The PDK used here is IHP SG13G2 with a modified .lib file: the timing, capacitance and power values were changed, while the .lef, .gds and wire RC files are unchanged. All results below are for the modified .lib, and differ from what the original PDK gives.

## config.mk

```make
export PLATFORM = ihp-sg13g2
export DESIGN_NAME = dcc_rx
export DESIGN_NICKNAME = d
export VERILOG_FILES = /design/src/rtl/dcc_pkg.sv /design/src/rtl/dcc_bit_decoder.sv /design/src/rtl/dcc_rx.sv
export SDC_FILE = /design/constraint.sdc
export NUM_CORES = 1
export LEC_CHECK = 0
export BUFFER_PORTS_ARGS = -buffer_cell sg13g2_buf_2
export CAP_MARGIN = 30
export CORE_AREA = 22 22 208 119
export DETAILED_ROUTE_END_ITERATION = 10
export DIE_AREA = 0 0 230 141
export LIB_FILES = /design/modified/sg13g2_stdcell_typ_1p20V_25C.lib
export PLACE_DENSITY = 0.75
export SYNTH_ARGS = -nofsm -noshare
export SYNTH_HDL_FRONTEND = slang
export SYNTH_HIERARCHICAL = 1
export SYNTH_SLANG_ARGS = --single-unit
```

## constraint.sdc

```tcl
create_clock -name clk -period 3.5 [get_ports clk]
set_input_delay 0.7 -clock clk [delete_from_list [all_inputs] [get_ports clk]]
set_output_delay 0.7 -clock clk [all_outputs]
set_load 0.02 [all_outputs]
```

## src/rtl/dcc_pkg.sv

```systemverilog
// dcc_pkg: shared types and constants for the DCC track receiver.
//   dcc_state_e  : packet FSM states (HUNT / DATA / SEP)
//   half_cls_e   : half-bit classification (ONE / ZERO / INVALID)
//   DCC_*        : default half-bit timing (clk cycles) and preamble length
//   pkt_mask     : byte-lane mask for a given data-byte count
package dcc_pkg;

    typedef enum logic [1:0] {
        ST_HUNT = 2'd0,
        ST_DATA = 2'd1,
        ST_SEP  = 2'd2
    } dcc_state_e;

    typedef enum logic [1:0] {
        HB_ONE     = 2'd0,
        HB_ZERO    = 2'd1,
        HB_INVALID = 2'd2
    } half_cls_e;

    localparam int DCC_ONE_MIN      = 52;
    localparam int DCC_ONE_MAX      = 64;
    localparam int DCC_ZERO_MIN     = 90;
    localparam int DCC_ZERO_MAX     = 10000;
    localparam int DCC_PREAMBLE_MIN = 10;

    // Keeps only the lanes holding data bytes; the error byte and stale
    // bytes from older packets are zeroed.
    function automatic logic [23:0] pkt_mask(input logic [1:0] len);
        case (len)
            2'd1:    return 24'h0000FF;
            2'd2:    return 24'h00FFFF;
            2'd3:    return 24'hFFFFFF;
            default: return 24'h000000;
        endcase
    endfunction

endpackage

```

## src/rtl/dcc_bit_decoder.sv

```systemverilog
// dcc_bit_decoder: turns the raw track polarity into DCC bits.
//   Synchronises track_in (2 flops), optionally majority-filters it
//   (macro DCC_RX_GLITCH_FILTER_EN), times the gap between level changes,
//   classifies each half-bit and pairs equal halves into one bit.
// Ports:
//   clk, reset_n  : clock, async active-low reset
//   track_in      : raw track polarity (asynchronous)
//   bit_valid     : one-cycle pulse, a bit was decoded
//   bit_value     : value of the decoded bit (valid with bit_valid)
//   half_invalid  : one-cycle pulse, an out-of-range half-bit was seen
module dcc_bit_decoder import dcc_pkg::*; #(
    parameter int ONE_MIN  = DCC_ONE_MIN,
    parameter int ONE_MAX  = DCC_ONE_MAX,
    parameter int ZERO_MIN = DCC_ZERO_MIN,
    parameter int ZERO_MAX = DCC_ZERO_MAX
) (
    input  logic clk,
    input  logic reset_n,
    input  logic track_in,
    output logic bit_valid,
    output logic bit_value,
    output logic half_invalid
);

    localparam logic [16:0] ONE_MIN_W  = 17'(ONE_MIN);
    localparam logic [16:0] ONE_MAX_W  = 17'(ONE_MAX);
    localparam logic [16:0] ZERO_MIN_W = 17'(ZERO_MIN);
    localparam logic [16:0] ZERO_MAX_W = 17'(ZERO_MAX);
    localparam logic [15:0] TMO_W      = 16'(ZERO_MAX);

    logic        sync1_q, sync2_q, lvl_prev_q, lvl, edge_det;
    logic [15:0] cnt_q, cnt_d;
    logic [16:0] half_len;
    logic        half_evt;
    half_cls_e   cls, first_q, first_d;
    logic        have_q, have_d;
    logic        bit_valid_q, bit_valid_d, bit_value_q, bit_value_d;
    logic        half_inv_q, half_inv_d;

`ifdef DCC_RX_GLITCH_FILTER_EN
    // 2-of-3 vote over the last three synchronised samples: single-cycle
    // pulses never win the vote, and real edges appear two cycles later.
    logic [2:0] hist_q;
    always_ff @(posedge clk or negedge reset_n)
        if (!reset_n) hist_q <= '0;
        else          hist_q <= {hist_q[1:0], sync2_q};
    assign lvl = (hist_q[0] & hist_q[1]) | (hist_q[0] & hist_q[2]) |
                 (hist_q[1] & hist_q[2]);
`else
    assign lvl = sync2_q;
`endif

    assign edge_det = lvl ^ lvl_prev_q;
    // Counter clears on the edge, so the closing edge sees length-1.
    assign half_len = {1'b0, cnt_q} + 17'd1;
    // Timeout fires once, when the open half has just exceeded ZERO_MAX.
    assign half_evt = edge_det || (cnt_q == TMO_W);

    always_comb begin
        cls = HB_INVALID;
        if (edge_det) begin
            if (half_len >= ONE_MIN_W && half_len <= ONE_MAX_W)
                cls = HB_ONE;
            else if (half_len >= ZERO_MIN_W && half_len <= ZERO_MAX_W)
                cls = HB_ZERO;
        end
    end

    always_comb begin
        cnt_d = edge_det ? 16'd0 : ((cnt_q == 16'hFFFF) ? cnt_q : cnt_q + 16'd1);
        have_d      = have_q;
        first_d     = first_q;
        bit_valid_d = 1'b0;
        bit_value_d = bit_value_q;
        half_inv_d  = 1'b0;
        if (half_evt) begin
            if (cls == HB_INVALID) begin
                have_d     = 1'b0;
                half_inv_d = 1'b1;
            end else if (have_q && cls == first_q) begin
                have_d      = 1'b0;
                bit_valid_d = 1'b1;
                bit_value_d = (cls == HB_ONE);
            end else begin
                // First half, or a mismatch: this half starts a new pair.
                have_d  = 1'b1;
                first_d = cls;
            end
        end
    end

    always_ff @(posedge clk or negedge reset_n) begin
        if (!reset_n) begin
            sync1_q     <= 1'b0;
            sync2_q     <= 1'b0;
            lvl_prev_q  <= 1'b0;
            cnt_q       <= '0;
            have_q      <= 1'b0;
            first_q     <= HB_ONE;
            bit_valid_q <= 1'b0;
            bit_value_q <= 1'b0;
            half_inv_q  <= 1'b0;
        end else begin
            sync1_q     <= track_in;
            sync2_q     <= sync1_q;
            lvl_prev_q  <= lvl;
            cnt_q       <= cnt_d;
            have_q      <= have_d;
            first_q     <= first_d;
            bit_valid_q <= bit_valid_d;
            bit_value_q <= bit_value_d;
            half_inv_q  <= half_inv_d;
        end
    end

    assign bit_valid    = bit_valid_q;
    assign bit_value    = bit_value_q;
    assign half_invalid = half_inv_q;

endmodule

```

## src/rtl/dcc_rx.sv

```systemverilog
// dcc_rx: DCC packet receiver. Decodes bits (dcc_bit_decoder), frames
//   preamble / data bytes / separators / end bit, checks the XOR error byte
//   and offers packets on a valid/ready interface.
// Ports:
//   clk, reset_n          : clock, async active-low reset
//   track_in              : raw track polarity (asynchronous)
//   pkt_valid / pkt_ready : packet handshake
//   pkt_data, pkt_len     : data bytes (first in [7:0]) and count 1..3
//   err_xor, err_frame,
//   overflow              : one-cycle error pulses
// Optional macro: DCC_RX_GLITCH_FILTER_EN (majority filter in the decoder).
module dcc_rx import dcc_pkg::*; #(
    parameter int ONE_MIN      = DCC_ONE_MIN,
    parameter int ONE_MAX      = DCC_ONE_MAX,
    parameter int ZERO_MIN     = DCC_ZERO_MIN,
    parameter int ZERO_MAX     = DCC_ZERO_MAX,
    parameter int PREAMBLE_MIN = DCC_PREAMBLE_MIN
) (
    input  logic        clk,
    input  logic        reset_n,
    input  logic        track_in,
    output logic        pkt_valid,
    input  logic        pkt_ready,
    output logic [23:0] pkt_data,
    output logic [1:0]  pkt_len,
    output logic        err_xor,
    output logic        err_frame,
    output logic        overflow
);

    localparam logic [7:0] PRE_W = 8'(PREAMBLE_MIN);

    logic bit_valid, bit_value, half_invalid;

    dcc_bit_decoder #(
        .ONE_MIN(ONE_MIN), .ONE_MAX(ONE_MAX),
        .ZERO_MIN(ZERO_MIN), .ZERO_MAX(ZERO_MAX)
    ) u_dec (
        .clk(clk), .reset_n(reset_n), .track_in(track_in),
        .bit_valid(bit_valid), .bit_value(bit_value), .half_invalid(half_invalid)
    );

    dcc_state_e  state_q, state_d;
    logic [7:0]  ones_cnt_q, ones_cnt_d, xor_q, xor_d;
    logic [6:0]  shift_q, shift_d;
    logic [2:0]  bit_cnt_q, bit_cnt_d, byte_cnt_q, byte_cnt_d;
    logic [23:0] bytes_q, bytes_d, pkt_data_q, pkt_data_d;
    logic [1:0]  pkt_len_q, pkt_len_d, done_len;
    logic        pkt_valid_q, pkt_valid_d, err_xor_q, err_xor_d;
    logic        err_frame_q, err_frame_d, overflow_q, overflow_d;
    logic        pkt_done;
    logic [7:0]  new_byte;

    assign new_byte = {shift_q, bit_value};
    assign done_len = 2'(byte_cnt_q - 3'd1);

    // State register
    always_ff @(posedge clk or negedge reset_n)
        if (!reset_n) state_q <= ST_HUNT;
        else          state_q <= state_d;

    // Next-state logic
    always_comb begin
        state_d = state_q;
        if (half_invalid) begin
            state_d = ST_HUNT;
        end else if (bit_valid) begin
            case (state_q)
                ST_HUNT: if (!bit_value && ones_cnt_q >= PRE_W) state_d = ST_DATA;
                ST_DATA: if (bit_cnt_q == 3'd7)
                             state_d = (byte_cnt_q == 3'd4) ? ST_HUNT : ST_SEP;
                ST_SEP:  state_d = bit_value ? ST_HUNT : ST_DATA;
                default: state_d = ST_HUNT;
            endcase
        end
    end

    // Datapath and output logic
    always_comb begin
        ones_cnt_d  = ones_cnt_q;
        xor_d       = xor_q;
        shift_d     = shift_q;
        bit_cnt_d   = bit_cnt_q;
        byte_cnt_d  = byte_cnt_q;
        bytes_d     = bytes_q;
        pkt_valid_d = pkt_valid_q;
        pkt_data_d  = pkt_data_q;
        pkt_len_d   = pkt_len_q;
        err_xor_d   = 1'b0;
        err_frame_d = 1'b0;
        overflow_d  = 1'b0;
        pkt_done    = 1'b0;

        if (half_invalid) begin
            ones_cnt_d  = 8'd0;
            err_frame_d = (state_q != ST_HUNT);
        end else if (bit_valid) begin
            case (state_q)
                ST_HUNT: begin
                    if (bit_value) begin
                        if (ones_cnt_q != 8'hFF) ones_cnt_d = ones_cnt_q + 8'd1;
                    end else begin
                        ones_cnt_d = 8'd0;
                        if (ones_cnt_q >= PRE_W) begin
                            byte_cnt_d = 3'd0;
                            bit_cnt_d  = 3'd0;
                            xor_d      = 8'd0;
                        end
                    end
                end
                ST_DATA: begin
                    shift_d   = new_byte[6:0];
                    bit_cnt_d = bit_cnt_q + 3'd1;
                    if (bit_cnt_q == 3'd7) begin
                        if (byte_cnt_q == 3'd4) begin
                            // Fifth byte: longer than any legal packet.
                            err_frame_d = 1'b1;
                            ones_cnt_d  = 8'd0;
                        end else begin
                            // Lane 3 can only ever hold the error byte,
                            // which is already folded into xor_acc.
                            case (byte_cnt_q[1:0])
                                2'd0:    bytes_d[7:0]   = new_byte;
                                2'd1:    bytes_d[15:8]  = new_byte;
                                2'd2:    bytes_d[23:16] = new_byte;
                                default: ;
                            endcase
                            xor_d      = xor_q ^ new_byte;
                            byte_cnt_d = byte_cnt_q + 3'd1;
                        end
                    end
                end
                ST_SEP: begin
                    bit_cnt_d = 3'd0;
                    if (bit_value) begin
                        if (byte_cnt_q == 3'd1) begin
                            err_frame_d = 1'b1;
                            ones_cnt_d  = 8'd0;
                        end else begin
                            ones_cnt_d = 8'd1;
                            if (xor_q != 8'd0) err_xor_d = 1'b1;
                            else               pkt_done  = 1'b1;
                        end
                    end
                end
                default: ;
            endcase
        end

        if (pkt_valid_q && pkt_ready) pkt_valid_d = 1'b0;
        if (pkt_done) begin
            if (pkt_valid_q && !pkt_ready) begin
                overflow_d = 1'b1;
            end else begin
                pkt_valid_d = 1'b1;
                pkt_len_d   = done_len;
                pkt_data_d  = bytes_q & pkt_mask(done_len);
            end
        end
    end

    always_ff @(posedge clk or negedge reset_n) begin
        if (!reset_n) begin
            ones_cnt_q  <= '0;
            xor_q       <= '0;
            shift_q     <= '0;
            bit_cnt_q   <= '0;
            byte_cnt_q  <= '0;
            bytes_q     <= '0;
            pkt_valid_q <= 1'b0;
            pkt_data_q  <= '0;
            pkt_len_q   <= '0;
            err_xor_q   <= 1'b0;
            err_frame_q <= 1'b0;
            overflow_q  <= 1'b0;
        end else begin
            ones_cnt_q  <= ones_cnt_d;
            xor_q       <= xor_d;
            shift_q     <= shift_d;
            bit_cnt_q   <= bit_cnt_d;
            byte_cnt_q  <= byte_cnt_d;
            bytes_q     <= bytes_d;
            pkt_valid_q <= pkt_valid_d;
            pkt_data_q  <= pkt_data_d;
            pkt_len_q   <= pkt_len_d;
            err_xor_q   <= err_xor_d;
            err_frame_q <= err_frame_d;
            overflow_q  <= overflow_d;
        end
    end

    assign pkt_valid = pkt_valid_q;
    assign pkt_data  = pkt_data_q;
    assign pkt_len   = pkt_len_q;
    assign err_xor   = err_xor_q;
    assign err_frame = err_frame_q;
    assign overflow  = overflow_q;

endmodule
```

## ihp-sg13g2_excerpts/config.mk

```make
# Excerpt of ihp-sg13g2/config.mk
# The design's config.mk overrides what is set with ?=.
export DONT_USE_CELLS += \
sg13g2_lgcp_1 \
sg13g2_sighold \
sg13g2_slgcp_1 \
sg13g2_dfrbp_2
export CORE_MARGIN ?= 17.5
export PLACE_DENSITY ?= 0.65
export MIN_ROUTING_LAYER    ?= Metal2
export MAX_ROUTING_LAYER    ?= Metal5
```

## ihp-sg13g2_excerpts/tech.lef

```lef
# Excerpt of ihp-sg13g2/lef/sg13g2_tech.lef
LAYER Metal1
  TYPE ROUTING ;
  DIRECTION HORIZONTAL ;
  PITCH 0.42 ;
  WIDTH 0.16 ;
END Metal1
LAYER Metal2
  TYPE ROUTING ;
  DIRECTION VERTICAL ;
  PITCH 0.48 ;
  WIDTH 0.20 ;
END Metal2
LAYER Metal3
  TYPE ROUTING ;
  DIRECTION HORIZONTAL ;
  PITCH 0.42 ;
  WIDTH 0.20 ;
END Metal3
LAYER Metal4
  TYPE ROUTING ;
  DIRECTION VERTICAL ;
  PITCH 0.48 ;
  WIDTH 0.20 ;
END Metal4
LAYER Metal5
  TYPE ROUTING ;
  DIRECTION HORIZONTAL ;
  PITCH 0.42 ;
  WIDTH 0.20 ;
END Metal5
# Excerpt of ihp-sg13g2/lef/sg13g2_stdcell.lef
SITE CoreSite
  CLASS CORE ;
  SIZE 0.48 BY 3.78 ;
END CoreSite
```

## ihp-sg13g2_excerpts/setRC.tcl

```tcl
# Excerpt of ihp-sg13g2/setRC.tcl
# kohm/um and pF/um, for estimates until the routed wires are extracted.
set_layer_rc -layer Metal2 -resistance 2.53519E-03 -capacitance 1.69121E-04
set_layer_rc -layer Metal3 -resistance 1.54329E-03 -capacitance 1.82832E-04
set_layer_rc -layer Metal4 -resistance 6.31424E-04 -capacitance 1.66454E-04
set_layer_rc -layer Metal5 -resistance 6.84051E-04 -capacitance 8.57431E-05
set_wire_rc -signal -resistance 2.07259E-03 -capacitance 1.73072E-04
set_wire_rc -clock -resistance 2.48603E-03 -capacitance 1.44812E-04
```

## ihp-sg13g2_excerpts/modified/cells.lib

```liberty
/* modified .lib (not the original values) */
/* An excerpt, not the whole library; the values are the modified ones that the flow read. Cells:
   for some kinds of gate, the type with the most total area after synthesis of run 1. Some cells of
   the worst setup path after synthesis of run 1 are included. Delay tables are given for some arcs
   of that path, cut to the rows and columns near its slews and loads. Further tables are examples,
   with their first few index points only. Other cells, attributes and tables are omitted. */
/* /design/modified/sg13g2_stdcell_typ_1p20V_25C.lib (modified) */
library (sg13g2_stdcell_typ_1p20V_25C) {
  delay_model : table_lookup;
  capacitive_load_unit (1,pf);
  leakage_power_unit : "1pW";
  time_unit : "1ns";
  voltage_unit : "1V";
  input_threshold_pct_fall : 50;
  input_threshold_pct_rise : 50;
  nom_voltage : 1.2;
  output_threshold_pct_fall : 50;
  output_threshold_pct_rise : 50;
  slew_lower_threshold_pct_fall : 20;
  slew_lower_threshold_pct_rise : 20;
  slew_upper_threshold_pct_fall : 80;
  slew_upper_threshold_pct_rise : 80;
  power_lut_template (POWER_7x7ds1) {
    variable_1 : input_transition_time;
    variable_2 : total_output_net_capacitance;
  }
  lu_table_template (TIMING_DELAY_7x7ds1) {
    variable_1 : input_net_transition;
    variable_2 : total_output_net_capacitance;
  }
  power_lut_template (passive_POWER_7x1ds1) {
    variable_1 : input_transition_time;
  }
  cell (sg13g2_a21oi_1) {
    area : 9.072;
    cell_leakage_power : 92.7264;
    pin (Y) {
      direction : "output";
      function : "!((A1*A2)+B1)";
      max_capacitance : 0.3;
      timing () {
        related_pin : "A1";
        timing_sense : negative_unate;
        timing_type : combinational;
        cell_rise (TIMING_DELAY_7x7ds1) {
          index_1 ("0.0186, 0.0966, 0.174");
          index_2 ("0.001, 0.0234, 0.039");
          values ( \
            "0.0403428, 0.153685, 0.231113", \
            "0.0624771, 0.181599, 0.259392", \
            "0.0745935, 0.205069, 0.283852" \
          );
        }
      }
    }
    pin (A1) {
      direction : "input";
      capacitance : 0.00355643;
      rise_capacitance : 0.00352339;
      fall_capacitance : 0.00358947;
    }
    pin (A2) {
      direction : "input";
      capacitance : 0.0035984;
      rise_capacitance : 0.00365307;
      fall_capacitance : 0.00354373;
    }
    pin (B1) {
      direction : "input";
      capacitance : 0.00339638;
      rise_capacitance : 0.00347958;
      fall_capacitance : 0.00331319;
    }
  }
  cell (sg13g2_and2_1) {
    area : 9.072;
    cell_leakage_power : 96.327;
    pin (X) {
      direction : "output";
      function : "(A*B)";
      max_capacitance : 0.3;
      timing () {
        related_pin : "A";
        timing_sense : positive_unate;
        timing_type : combinational;
        cell_rise (TIMING_DELAY_7x7ds1) {
          index_1 ("0.0186, 0.0966, 0.174");
          index_2 ("0.001, 0.0234, 0.039");
          values ( \
            "0.0855238, 0.174256, 0.230633", \
            "0.127048, 0.217036, 0.273315", \
            "0.154298, 0.245352, 0.301922" \
          );
        }
      }
    }
    pin (A) {
      direction : "input";
      capacitance : 0.00335618;
      rise_capacitance : 0.00335857;
      fall_capacitance : 0.00335378;
    }
    pin (B) {
      direction : "input";
      capacitance : 0.00334768;
      rise_capacitance : 0.00341814;
      fall_capacitance : 0.00327722;
    }
  }
  cell (sg13g2_buf_2) {
    area : 9.072;
    cell_leakage_power : 134.343;
    pin (X) {
      direction : "output";
      function : "A";
      max_capacitance : 0.6;
      timing () {
        related_pin : "A";
        timing_sense : positive_unate;
        timing_type : combinational;
        cell_fall (TIMING_DELAY_7x7ds1) {
          index_1 ("0.0186, 0.0966, 0.174");
          index_2 ("0.001, 0.0468, 0.078");
          values ( \
            "0.0604372, 0.121342, 0.156129", \
            "0.0963554, 0.158548, 0.193418", \
            "0.11997, 0.184048, 0.21907" \
          );
        }
      }
    }
    pin (A) {
      direction : "input";
      capacitance : 0.00290738;
      rise_capacitance : 0.00295593;
      fall_capacitance : 0.00285883;
    }
  }
  cell (sg13g2_dfrbpq_1) {
    area : 48.9888;
    cell_leakage_power : 229.732;
    pin (Q) {
      direction : "output";
      function : "IQ";
      max_capacitance : 0.3;
      timing () {
        related_pin : "CLK";
        timing_sense : non_unate;
        timing_type : rising_edge;
        cell_rise (TIMING_DELAY_7x7ds1) {
          index_1 ("0.0186, 0.0966, 0.174");
          index_2 ("0.001, 0.0234, 0.039");
          values ( \
            "0.129739, 0.183891, 0.219844", \
            "0.160923, 0.215553, 0.251601", \
            "0.182228, 0.236757, 0.272797" \
          );
        }
      }
    }
    pin (CLK) {
      direction : "input";
      capacitance : 0.00312974;
      rise_capacitance : 0.00335537;
      fall_capacitance : 0.0028665;
      internal_power () {
        rise_power (passive_POWER_7x1ds1) {
          index_1 ("0.0186, 0.0966");
          values ( \
            "0.00640714, 0.00618309" \
          );
        }
      }
    }
    pin (D) {
      direction : "input";
      capacitance : 0.00160417;
      rise_capacitance : 0.00159277;
      fall_capacitance : 0.00161558;
    }
    pin (RESET_B) {
      direction : "input";
      capacitance : 0.00574793;
      rise_capacitance : 0.00575915;
      fall_capacitance : 0.00573857;
    }
    ff (IQ,IQN) {
      clear : "RESET_B'";
      clocked_on : "CLK";
      next_state : "D";
    }
  }
  cell (sg13g2_inv_1) {
    area : 5.4432;
    cell_leakage_power : 31.5016;
    pin (Y) {
      direction : "output";
      function : "!(A)";
      max_capacitance : 0.3;
      timing () {
        related_pin : "A";
        timing_sense : negative_unate;
        timing_type : combinational;
        cell_rise (TIMING_DELAY_7x7ds1) {
          index_1 ("0.0186, 0.0966");
          index_2 ("0.001, 0.0234, 0.039");
          values ( \
            "0.020976, 0.0865948, 0.1307", \
            "0.0406301, 0.129927, 0.175789" \
          );
        }
      }
    }
    pin (A) {
      direction : "input";
      capacitance : 0.00392841;
      rise_capacitance : 0.0039993;
      fall_capacitance : 0.00385752;
    }
  }
  cell (sg13g2_mux2_1) {
    area : 18.144;
    cell_leakage_power : 105.926;
    pin (X) {
      direction : "output";
      function : "(!S*A0)+(S*A1)";
      max_capacitance : 0.3;
      timing () {
        related_pin : "A0";
        timing_sense : positive_unate;
        timing_type : combinational;
        cell_rise (TIMING_DELAY_7x7ds1) {
          index_1 ("0.0186, 0.0966, 0.174");
          index_2 ("0.001, 0.0234, 0.039");
          values ( \
            "0.115866, 0.219437, 0.284538", \
            "0.16795, 0.272008, 0.337251", \
            "0.203392, 0.308761, 0.374213" \
          );
        }
      }
      internal_power () {
        related_pin : "S";
        rise_power (POWER_7x7ds1) {
          index_1 ("0.0186, 0.0966, 0.174");
          index_2 ("0.001, 0.0234");
          values ( \
            "0.00526453, 0.00548527", \
            "0.00521155, 0.0054211", \
            "0.00519345, 0.00536194" \
          );
        }
      }
    }
    pin (A0) {
      direction : "input";
      capacitance : 0.00280836;
      rise_capacitance : 0.00285124;
      fall_capacitance : 0.00276546;
    }
    pin (A1) {
      direction : "input";
      capacitance : 0.00291346;
      rise_capacitance : 0.00295617;
      fall_capacitance : 0.00287074;
    }
    pin (S) {
      direction : "input";
      capacitance : 0.00510081;
      rise_capacitance : 0.00514756;
      fall_capacitance : 0.00505407;
    }
  }
  cell (sg13g2_nand2_1) {
    area : 7.2576;
    cell_leakage_power : 41.4353;
    pin (Y) {
      direction : "output";
      function : "!(A*B)";
      max_capacitance : 0.3;
      timing () {
        related_pin : "A";
        timing_sense : negative_unate;
        timing_type : combinational;
        cell_rise (TIMING_DELAY_7x7ds1) {
          index_1 ("0.0186, 0.0966, 0.174");
          index_2 ("0.001, 0.0234");
          values ( \
            "0.0218093, 0.0833859", \
            "0.0419574, 0.124332", \
            "0.0520121, 0.156776" \
          );
        }
      }
    }
    pin (A) {
      direction : "input";
      capacitance : 0.00349198;
      rise_capacitance : 0.00354244;
      fall_capacitance : 0.00344151;
    }
    pin (B) {
      direction : "input";
      capacitance : 0.00360353;
      rise_capacitance : 0.0037462;
      fall_capacitance : 0.00346084;
    }
  }
  cell (sg13g2_nor2_1) {
    area : 7.2576;
    cell_leakage_power : 38.974;
    pin (Y) {
      direction : "output";
      function : "!(A+B)";
      max_capacitance : 0.3;
    }
    pin (A) {
      direction : "input";
      capacitance : 0.00364882;
      rise_capacitance : 0.00361462;
      fall_capacitance : 0.00368302;
    }
    pin (B) {
      direction : "input";
      capacitance : 0.00350287;
      rise_capacitance : 0.00359132;
      fall_capacitance : 0.00341441;
    }
  }
  cell (sg13g2_nor2b_1) {
    area : 9.072;
    pin (Y) {
      direction : "output";
      function : "!(A+!B_N)";
      max_capacitance : 0.3;
      timing () {
        related_pin : "A";
        timing_sense : negative_unate;
        timing_type : combinational;
        cell_fall (TIMING_DELAY_7x7ds1) {
          index_1 ("0.0186, 0.0966");
          index_2 ("0.001, 0.0234, 0.039");
          values ( \
            "0.0236141, 0.0796095, 0.116868", \
            "0.0465255, 0.129371, 0.169866" \
          );
        }
      }
    }
    pin (A) {
      direction : "input";
      capacitance : 0.00350818;
      rise_capacitance : 0.00359686;
      fall_capacitance : 0.0034195;
    }
    pin (B_N) {
      direction : "input";
      capacitance : 0.00271912;
      rise_capacitance : 0.00275536;
      fall_capacitance : 0.00268289;
    }
  }
  cell (sg13g2_o21ai_1) {
    area : 9.072;
    cell_leakage_power : 64.5864;
    pin (Y) {
      direction : "output";
      function : "!((A1+A2)*B1)";
      max_capacitance : 0.3;
      timing () {
        related_pin : "A1";
        timing_sense : negative_unate;
        timing_type : combinational;
        cell_rise (TIMING_DELAY_7x7ds1) {
          index_1 ("0.0186, 0.0966, 0.174");
          index_2 ("0.001, 0.0234");
          values ( \
            "0.070852, 0.237045", \
            "0.101069, 0.271394", \
            "0.120717, 0.300791" \
          );
        }
      }
      internal_power () {
        related_pin : "B1";
        rise_power (POWER_7x7ds1) {
          index_1 ("0.0186, 0.0966, 0.174");
          index_2 ("0.001, 0.0234");
          values ( \
            "0.00157079, 0.00204713", \
            "0.00142854, 0.00182821", \
            "0.00156606, 0.00169404" \
          );
        }
      }
    }
    pin (A1) {
      direction : "input";
      capacitance : 0.00458531;
      rise_capacitance : 0.00471128;
      fall_capacitance : 0.00445933;
    }
    pin (A2) {
      direction : "input";
      capacitance : 0.00454322;
      rise_capacitance : 0.00479745;
      fall_capacitance : 0.00428898;
    }
    pin (B1) {
      direction : "input";
      capacitance : 0.0043651;
      rise_capacitance : 0.00448748;
      fall_capacitance : 0.00424271;
    }
  }
  cell (sg13g2_or2_1) {
    area : 9.072;
    cell_leakage_power : 93.0649;
    pin (X) {
      direction : "output";
      function : "(A+B)";
      max_capacitance : 0.3;
    }
    pin (A) {
      direction : "input";
      capacitance : 0.00293781;
      rise_capacitance : 0.00292657;
      fall_capacitance : 0.00294905;
    }
    pin (B) {
      direction : "input";
      capacitance : 0.00273357;
      rise_capacitance : 0.00279526;
      fall_capacitance : 0.00267187;
    }
  }
  cell (sg13g2_or4_1) {
    area : 14.5152;
    pin (X) {
      direction : "output";
      function : "(A+B+C+D)";
      max_capacitance : 0.3;
      timing () {
        related_pin : "D";
        timing_sense : positive_unate;
        timing_type : combinational;
        cell_fall (TIMING_DELAY_7x7ds1) {
          index_1 ("0.0186, 0.0966, 0.174");
          index_2 ("0.001, 0.0234, 0.039");
          values ( \
            "0.164639, 0.266104, 0.315122", \
            "0.194894, 0.296773, 0.345347", \
            "0.222941, 0.325287, 0.374217" \
          );
        }
      }
    }
    pin (A) {
      direction : "input";
      capacitance : 0.00307954;
      rise_capacitance : 0.00309521;
      fall_capacitance : 0.00306387;
    }
    pin (B) {
      direction : "input";
      capacitance : 0.00297161;
      rise_capacitance : 0.00301338;
      fall_capacitance : 0.00292985;
    }
    pin (C) {
      direction : "input";
      capacitance : 0.00293262;
      rise_capacitance : 0.00299329;
      fall_capacitance : 0.00287197;
    }
    pin (D) {
      direction : "input";
      capacitance : 0.00283493;
      rise_capacitance : 0.00295902;
      fall_capacitance : 0.00271083;
    }
  }
  cell (sg13g2_xnor2_1) {
    area : 14.5152;
    cell_leakage_power : 112.965;
    pin (Y) {
      direction : "output";
      function : "!(A^B)";
      max_capacitance : 0.3;
      timing () {
        related_pin : "A";
        timing_sense : non_unate;
        timing_type : combinational;
        cell_rise (TIMING_DELAY_7x7ds1) {
          index_1 ("0.0186, 0.0966, 0.174");
          index_2 ("0.001, 0.0234, 0.039");
          values ( \
            "0.0761545, 0.260981, 0.386886", \
            "0.114713, 0.306016, 0.432431", \
            "0.138666, 0.344914, 0.47242" \
          );
        }
      }
    }
    pin (A) {
      direction : "input";
      capacitance : 0.00550935;
      rise_capacitance : 0.00554188;
      fall_capacitance : 0.00547683;
    }
    pin (B) {
      direction : "input";
      capacitance : 0.00498654;
      rise_capacitance : 0.00500742;
      fall_capacitance : 0.00496567;
    }
  }
}
```

# results with the modified .lib
Use of the excerpt's cells after synthesis of run 1 --
Cells by type:
- dfrbpq_1 | number 110, total area 5388.8 um^2
- o21ai_1 | number 75, total area 680.4 um^2
- mux2_1 | number 36, total area 653.2 um^2
- nand2_1 | number 74, total area 537.1 um^2
- a21oi_1 | number 21, total area 190.5 um^2
- nor2_1 | number 20, total area 145.2 um^2
- xnor2_1 | number 10, total area 145.2 um^2
- and2_1 | number 13, total area 117.9 um^2
- buf_2 | number 9, total area 81.6 um^2
- or2_1 | number 6, total area 54.4 um^2
- inv_1 | number 7, total area 38.1 um^2
- nor2b_1 | number 4, total area 36.3 um^2
- or4_1 | number 2, total area 29.0 um^2
- types not in the excerpt (24) | number 110, total area 1282.7 um^2
- total | number 497, total area 9380.4 um^2

Slew, load and delay along the worst setup path after synthesis of run 1 --
Ideal clock, no wire load.
Start of the path: path type input port to flip-flop, input arrival 0.7000 ns
Arcs:
- nor2b_1 | timing arc A->Y, edge in and out rise->fall, input slew 0.0000 ns, fanout 3, load 0.0087 pF, cell delay 0.0351 ns, output arrival 0.7351 ns
- or4_1 | timing arc D->X, edge in and out fall->fall, input slew 0.0448 ns, fanout 1, load 0.0029 pF, cell delay 0.1832 ns, output arrival 0.9183 ns
- buf_2 | timing arc A->X, edge in and out fall->fall, input slew 0.0493 ns, fanout 6, load 0.0194 pF, cell delay 0.0992 ns, output arrival 1.0175 ns
- buf_2 | timing arc A->X, edge in and out fall->fall, input slew 0.0426 ns, fanout 10, load 0.0446 pF, cell delay 0.1298 ns, output arrival 1.1474 ns
- o21ai_1 | timing arc A1->Y, edge in and out fall->rise, input slew 0.0782 ns, fanout 1, load 0.0016 pF, cell delay 0.0984 ns, output arrival 1.2458 ns
At the end point: data arrival time 1.2458 ns, required time 3.3915 ns, slack 2.1458 ns

# results with the modified .lib
==> results of run 1 <==
cell families after synthesis:
| logic type | Yosys count |
|---|---|
| and+or+nand+nor | 191 |
| AOI/OAI and AO/OA | 115 |
| DFF | 110 |
| muxes | 36 |
| buffers and inverters | 31 |
| xor gates and xnor gates | 14 |
metrics by stage:
step | hold slack [ps] | util, % | area (um^2) | total power [uW] | cells
after global routing | 165 | 59.9 | 10500 | 1940 | 569
after CTS | 162 | 59.9 | 10500 | 1900 | 569
after floorplan | 152 | - | 9380 | 1000 | 497
after global placement | 154 | 55.5 | 9750 | 1030 | 550
final | 160 | 59.9 | 10500 | 1880 | 569
after detailed placement | 154 | 55.5 | 9750 | 1030 | 550
power by group through the flow:
stage                     registers, uW  logic (uW)  clock network [uW]
after global routing                973        53.9                 915
after CTS                           972        49.5                 875
after global placement              981        47.7                   0
after floorplan                     980        22.6                   0
after detailed placement            981        49.1                   0
final                               973        48.9                 862
sequential cells by signal, summed over array words and instances, names as in the netlist, 2 cells and up:
register / flops
ones_cnt_q: 8
u_dec/first_q: 2
bit_cnt_q: 3
bytes_q: 24
shift_q: 7
pkt_len: 2
state_q: 2
xor_q: 8
pkt_data: 24
byte_cnt_q: 3
u_dec/cnt_q: 16
placed cells by master (no fill, tap or decap), types with 3 or more instances in the layout:
cell / n
dfrbpq_1: 110
o21ai_1: 75
nand2_1: 74
buf_1: 44
mux2_1: 36
buf_2: 35
a21oi_1: 21
nor2_1: 20
buf_16: 16
and2_1: 13
nand3_1: 12
nand3b_1: 11
nand2b_1: 10
nand4_1: 10
xnor2_1: 10
nor4_1: 8
a21oi_2: 8
a21o_1: 7
inv_1: 7
or2_1: 6
nor3_1: 6
nor2b_1: 4
xor2_1: 4
a221oi_1: 3
and3_1: 3
metal layers:
metal	wire length (um)	global-route usage, %	vias up
Metal2	7470	14.4	1803
Metal5	0	0	-
Metal4	289	0	0
Metal1	-	-	1972
Metal3	7850	11.9	61
worst max-delay path, cell delays in order (launching register included):
cell and delay (ps):
dfrbpq_1 210, nand2b_1 220, o21ai_1 280, or4_1 300
buf_1 200, buf_1 190, buf_1 210, nand2_1 100
o21ai_1 50
layout make-up:
class | instances | area (um^2)
fill | 826 | 7040
sequential | 110 | 5390
multi-input combinational | 356 | 3700
clock buffer | 19 | 767
timing repair buffer | 77 | 619
inverter | 7 | 38.1
worst max path at each step:
stage | to | slack (ps) | cells after the start
2_1_floorplan | pkt_data[10] | 2150 | 5
3_3_place_gp | pkt_data[12] | 1570 | 8
3_5_place_dp | pkt_data[8] | 1530 | 8
4_1_cts | pkt_data[8] | 1680 | 8
5_1_grt | pkt_data[11] | 1510 | 8
6_report | pkt_data[11] | 1640 | 8
==> results.json, run 1 <==
{
  "drt_iter0_drc": 244,
  "synth_top_area_share_pct": 57.4,
  "synth.mux.area_fraction_pct": 6.96,
  "ctsHoldBuffers": 0,
  "grt_pass1_wl_mm": 24.9,
  "die_y_um": 141,
  "synth_top_area_cell": "dfrbpq_1",
  "first_pass_iters": 4,
  "clockRootBuffer": "buf_8",
  "clock.fmax_mhz": 538,
  "yosys.area_share.xor_xnor_pct": 2.17,
  "holdPathEnd": "u_dec/lvl",
  "post-cts-setup-buffer-count": 0,
  "overflow": 0,
  "synth_top_flop_cell": "dfrbpq_1",
  "tightest_slew_ps": 502,
  "seq_area_frac_synth_pct": 57.4,
  "p_sw_share_pct": 21.8,
  "core_mm2": 0.0176,
  "leakage_uw": 0.299,
  "dp_hpwl_mm": 11.7,
  "hold_viol": 0,
  "syn_inst": 497,
  "synth.most_common_cell": "dfrbpq_1",
  "grt_pass1_vias": 4031,
  "cts-resized-gates": 0,
  "ff2ff_path_depth": 8,
  "antenna_left": 0,
  "crit_start": "byte_cnt_q[1]",
  "drc": 0,
  "ir_worst_vdd_uv": 2910,
  "finalWeightedCongestion": 0.465,
  "grt_max_degree": 17,
  "cts-buffers-inserted": 17,
  "vias": 3836,
  "fin_skew_ps": 5.32,
  "arrival_ps": 2050,
  "layout.nets": 573,
  "clkSinkCount": 110,
  "r2r_end": "pkt_data[11]",
  "area_delta_synth_final_pct": 12.1,
  "pwr-share-clk_pct": 45.8,
  "cts_tree": "built",
  "p_seq_share_pct": 51.6,
  "setup_viol": 0,
  "syn-cell-area_mm2": 0.00938,
  "drv_slew": 0,
  "min_from": "u_dec/sync1_q",
  "start_util_pct": 53.4,
  "nWellTaps": 0,
  "startpoint_type": "flop",
  "p_sw_uw": 410,
  "cp_max_fo": 8,
  "synth_comb_area_leader": "simple AND/OR/NAND/NOR gates",
  "drv_fanout": 1,
  "violations": "fanout limit",
  "die_x_um": 230,
  "pre_cts_slack_ps": 1530,
  "avgSynthCellArea_um2": 18.9,
  "cts_buffer_depth": 2,
  "yosysWarnings": 4,
  "diodes": 0,
  "required_ps": 3690,
  "maxCapViolations": 0,
  "netlist_top_cells_area": "dfrbpq_1 (57%), o21ai_1 (7.3%), mux2_1 (7.0%), nand2_1 (5.7%), a21oi_1 (2.0%)",
  "power_density_mw_per_mm2": 179,
  "hp-class": "reg2reg",
  "cts_max_level": 4,
  "synthSimpleGateAreaFrac_pct": 18.3,
  "antenna_found_initial": 0,
  "pwr-share-comb_pct": 2.6,
  "max_slew_margin_pct": 80.0,
  "hold_path_depth": 0,
  "outcome": "finished with violations",
  "reg2reg_slack_ps": 1640,
  "fin_ws_ps": 1640,
  "clock_latency_ps": 310,
  "p_int_uw": 1470,
  "rsz0062_at_grt": "no",
  "viasPerCell": 6.74,
  "clk_pin_slew_ps": 30,
  "num_io_pins": 34,
  "drive_above_1_share_pct": 12.5,
  "yosysUniqueCellTypes": 37,
  "r2r-start": "byte_cnt_q[1]",
  "period_needed_ps": 1860,
  "port_buffers": 33,
  "fin_crit_sh_pct": 53.1,
  "synth.ff_latch_count": 110,
  "wl_mm": 15.6,
  "post_drt_wl_per_cell_um": 27.4,
  "end_kind": "flop",
  "grt_usage_pct": 6.51,
  "path_class": "reg2reg",
  "synth_nets": 501,
  "rows": 25,
  "die_area_mm2": 0.0324,
  "synthTopCellsByCount": "dfrbpq_1 (110), o21ai_1 (75), nand2_1 (74)",
  "synth_compound_area_share_pct": 12.0,
  "setup-tns-final_ps": 0
}
Note: power is estimated with default switching activity, not from simulation.
==> inputs of run 2 (changes only) <==
==> constraint.sdc (replaced) <==
create_clock -name clk -period 1.9 [get_ports clk]
set_input_delay 0.38 -clock clk [delete_from_list [all_inputs] [get_ports clk]]
set_output_delay 0.38 -clock clk [all_outputs]
set_load 0.02 [all_outputs]
# results with the modified .lib
==> run 2 against run 1 <==
Clock skew rose by 5.6 ps. Setup slack lost 1400 ps. Critical path depth down 3. Non-clock buffer count increased by 7. The flow still finishes with violations (fanout limit). Via count grew 1.2%. Largest power group unchanged. Maximum frequency up 15%. Core utilization rose by 0.33 points. Routed wire length is 4.2% higher. Critical path type unchanged. Clock power grew 87%. Register-to-register slack got worse by 1400 ps. Combinational power grew 88%. Sequential cell count unchanged.
==> results.json, run 2 (same netlist as run 1, synthesis figures left out) <==
{
  "start_util_pct": 53.4,
  "finalWeightedCongestion": 0.493,
  "ir_worst_vdd_uv": 7260,
  "hp-class": "in2reg",
  "drv_fanout": 1,
  "clkSinkCount": 110,
  "core_mm2": 0.0176,
  "required_ps": 2110,
  "cts-buffers-inserted": 17,
  "wl_metal4_um": 349,
  "startpoint_type": "flop",
  "power_density_mw_per_mm2": 330,
  "tightest_slew_ps": 427,
  "layout.nets": 580,
  "final_common_cell": "dfrbpq_1",
  "hold_viol": 0,
  "rows": 25,
  "num_io_pins": 34,
  "diodes": 0,
  "drive_above_1_share_pct": 13.0,
  "fin_skew_ps": 10.9,
  "cts-resized-gates": 0,
  "fin_ws_ps": 285,
  "cts_buffer_depth": 2,
  "cp_slowest_cell": "mux2_1",
  "rsz0062_at_grt": "no",
  "drv_slew": 0,
  "grt_usage_pct": 6.87,
  "vias": 3882,
  "antenna_left": 0,
  "period_needed_ps": 1610,
  "regArea_mm2": 0.00539,
  "clock.fmax_mhz": 619,
  "area_delta_synth_final_pct": 12.7,
  "nWellTaps": 0,
  "path_class": "reg2reg",
  "first_pass_iters": 4,
  "setup_viol": 0,
  "die_y_um": 141,
  "die_x_um": 230,
  "max_slew_margin_pct": 83.0,
  "metal3WireLength_mm": 8.40,
  "antenna_found_initial": 0,
  "violations": "fanout limit",
  "grt_max_degree": 17,
  "setup-tns-final_ps": 0,
  "outcome": "finished with violations",
  "ctsHoldBuffers": 0,
  "n_fill_cell": 867,
  "port_buffers": 33,
  "viasPerCell": 6.74,
  "arrival_ps": 1820,
  "drc": 0,
  "post-cts-setup-buffer-count": 0,
  "overflow": 0,
  "drt_iter0_drc": 243,
  "dp_hpwl_mm": 12.5,
  "cts_tree": "built",
  "clk_pin_slew_ps": 30,
  "fin_crit_sh_pct": 85.0,
  "leakage_uw": 0.293,
  "wl_mm": 16.3,
  "end_kind": "flop",
  "cp_slowest_stage_delay_ps": 370,
  "grt_pass1_wl_mm": 25.7,
  "cts_max_level": 4,
  "drt-metal2-wl_mm": 7.47,
  "cp_max_fo": 8,
  "maxCapViolations": 0,
  "most-common-layout-cells": "dfrbpq_1 (110), o21ai_1 (75), nand2_1 (74)",
  "pre_cts_slack_ps": 297,
  "post_drt_wl_per_cell_um": 28.2,
  "clock_latency_ps": 310,
  "die_area_mm2": 0.0324,
  "grt_pass1_vias": 4058,
  "clockRootBuffer": "buf_8",
  "multi_input_area_mm2": 0.00370,
  "crit_chain": "nor2b_1 > and2_1 > nand2_2 > nor3_2 > mux2_1"
}
## run 2: changes by cell type in the layout (fill, tap and decap cells not counted)
cell and delta:
buf_2 +4, buf_1 +3
## run 2: final timing paths
path                       slack [ps]            start  cells past startpoint       endpoint
setup / recovery                  290  u_dec/bit_valid                      5    bytes_q[23]
hold / removal                    160         track_in                      1  u_dec/sync1_q
setup reg to reg                  290  u_dec/bit_valid                      5    bytes_q[23]
hold reg to reg                   160    u_dec/sync1_q                      0      u_dec/lvl
max in group asynchronous        1020          reset_n                      3     pkt_len[0]
min in group asynchronous         420          reset_n                      2  byte_cnt_q[0]
## run 2: routing by layer
layer / GRT usage, % / vias to the layer above / part of all wire (%)
Metal1: - / 1983 / -
Metal3: 13.0 / 80 / 52
Metal5: 0 / - / 0.22
Metal4: 0.0969 / 6 / 2.1
Metal2: 14.5 / 1813 / 46
## run 2: report_power, final
part | switching, uW | internal (uW)
logic | 69.2 | 22.9
registers | 11.1 | 1780
clock network | 695 | 912
total | 776 | 2720
## run 2: area by class of cell
class                      count  area share (%)
sequential                   110            51.0
multi-input combinational    356            35.0
clock buffer                  19            7.26
timing repair buffer          84            6.40
inverter                       7           0.360
## run 2: through the flow
step	hold slack (ps)	cells	cell area (um^2)	utilization, %	total power, uW
5_1_grt	145	576	10600	60.2	3600
4_1_cts	149	576	10600	60.2	3520
6_report	159	576	10600	60.2	3490
3_3_place_gp	153	557	9810	55.9	1900
3_5_place_dp	153	557	9810	55.9	1900
2_1_floorplan	152	497	9380	-	1850
## run 2: critical path: cells and delay by family (launching register included)
family / cells / cell delay, ps
DFF: 1 / 230
muxes: 1 / 370
and+or+nand+nor: 4 / 920
==> inputs of run 3 (changes only) <==
==> constraint.sdc (replaced) <==
create_clock -name clk -period 1.6 [get_ports clk]
set_input_delay 0.32 -clock clk [delete_from_list [all_inputs] [get_ports clk]]
set_output_delay 0.32 -clock clk [all_outputs]
set_load 0.02 [all_outputs]
# results with the modified .lib
==> run 3 against run 2 <==
The run still ends with fanout limit unresolved. Via count down 0.10%. Register-to-register slack got worse by 220 ps. Sequential share of layout area is 0.88 points lower. Critical path depth stayed put. Critical path type unchanged. Highest routed layer unchanged.
==> results.json, run 3 (same netlist as run 1, synthesis figures left out) <==
{
  "cp_max_fo": 8,
  "startpoint_type": "flop",
  "most-common-layout-cells": "dfrbpq_1 (110), o21ai_1 (75), nand2_1 (74)",
  "cts_tree": "built",
  "path_class": "reg2reg",
  "fin_crit_sh_pct": 95.6,
  "rsz0062_at_grt": "no",
  "nWellTaps": 0,
  "final_common_cell": "dfrbpq_1",
  "critical_path.top_delay_family": "simple AND/OR/NAND/NOR gates",
  "max_slew_margin_pct": 83.1,
  "post_drt_wl_per_cell_um": 27.3,
  "drc": 0,
  "grt_usage_pct": 6.69,
  "grt_pass1_wl_mm": 25.4,
  "clock.fmax_mhz": 654,
  "dp_hpwl_mm": 12.4,
  "required_ps": 1800,
  "rows": 25,
  "clk_pin_slew_ps": 30,
  "drt_iter0_drc": 234,
  "wl_mm": 16.1,
  "fin_skew_ps": 8.25,
  "die_area_mm2": 0.0324,
  "wl_metal4_um": 196,
  "hp-class": "in2reg",
  "ctsHoldBuffers": 0,
  "finalPower_uw": 4140,
  "regArea_mm2": 0.00539,
  "drive_above_1_share_pct": 14.9,
  "grt_pass1_vias": 4069,
  "die_x_um": 230,
  "drv_slew": 0,
  "antenna_found_initial": 0,
  "clockRootBuffer": "buf_8",
  "n_fill_cell": 830,
  "port_buffers": 33,
  "cts_max_level": 4,
  "antenna_left": 0,
  "vias": 3878,
  "place_area_mm2": 0.00996,
  "top_layer": "Metal5",
  "num_io_pins": 34,
  "core_mm2": 0.0176,
  "maxCapViolations": 0,
  "end_kind": "flop",
  "cp_slowest_stage_delay_ps": 380,
  "finalWeightedCongestion": 0.467,
  "multi_input_area_mm2": 0.00370,
  "tightest_slew_ps": 424,
  "cp_slowest_cell": "or4_2",
  "arrival_ps": 1730,
  "power_density_mw_per_mm2": 385,
  "path_buf_inv": 0,
  "fin_area_mm2": 0.0108,
  "ir_worst_vdd_uv": 10100,
  "crit_chain": "nor2b_2 > and2_1 > nand2_2 > or4_2 > mux2_1",
  "setup-tns-final_ps": 0,
  "drt-metal2-wl_mm": 7.67,
  "final_cells": 589,
  "leakage_uw": 0.291,
  "cts_buffer_depth": 2,
  "outcome": "finished with violations",
  "hold_viol": 0,
  "first_pass_iters": 4,
  "clkSinkCount": 110,
  "period_needed_ps": 1530,
  "cts-buffers-inserted": 17,
  "start_util_pct": 53.4,
  "grt_max_degree": 17,
  "metal3WireLength_mm": 8.19,
  "overflow": 0,
  "place_inst": 566,
  "diodes": 0,
  "setup_viol": 0,
  "layout.nets": 593,
  "violations": "fanout limit",
  "area_delta_synth_final_pct": 14.7,
  "viasPerCell": 6.58,
  "clock_latency_ps": 310,
  "drv_fanout": 1,
  "die_y_um": 141
}
run 3: changes by cell type in the layout (fill, tap and decap cells not counted), sizes merged:
| cell | before | now |
|---|---|---|
| buf | 103 | 116 |
run 3: repair_timing:
action	4_1_cts	5_1_grt
endpoints found under the hold margin	0	0
setup buffers	0	4
endpoints found under the setup margin	0	16
resized for setup	0	2
run 3: final cells by class:
| class | instances | area share, % |
|---|---|---|
| inverters | 7 | 0.354 |
| repair buffers | 97 | 7.99 |
| flip-flops and latches | 110 | 50.1 |
| multi-input cells | 356 | 34.4 |
| clock buffers | 19 | 7.13 |
run 3: final timing paths:
path                                        end  cells past startpoint  slack [ps]           from
min in group asynchronous         u_dec/sync1_q                      1         270        reset_n
worst min register to register        u_dec/lvl                      0         160  u_dec/sync1_q
worst max-delay path                 bytes_q[5]                      5          70     state_q[0]
worst max register to register       bytes_q[5]                      5          70     state_q[0]
worst min-delay path              u_dec/sync1_q                      1          90       track_in
max in group asynchronous       u_dec/cnt_q[14]                      3         920        reset_n
run 3: routing by layer:
layer / vias to the layer above / GRT usage (%)
Metal5: - / 0
Metal4: 2 / 0
Metal1: 2008 / -
Metal3: 49 / 12.3
Metal2: 1819 / 14.6
run 3: report_power, final:
group | switching (uW) | internal, uW
logic | 83.8 | 31.2
registers | 14.3 | 2110
clock network | 812 | 1080
run 3: metrics by stage:
stage | setup WS (ps) | util, % | hold WS [ps]
2_1_floorplan | 267 | - | 152
3_3_place_gp | 158 | 56.7 | 152
3_5_place_dp | 94.2 | 56.7 | 153
4_1_cts | 69.9 | 61.1 | 90.8
5_1_grt | 0.00577 | 61.3 | 72.7
6_report | 70.2 | 61.3 | 94.3
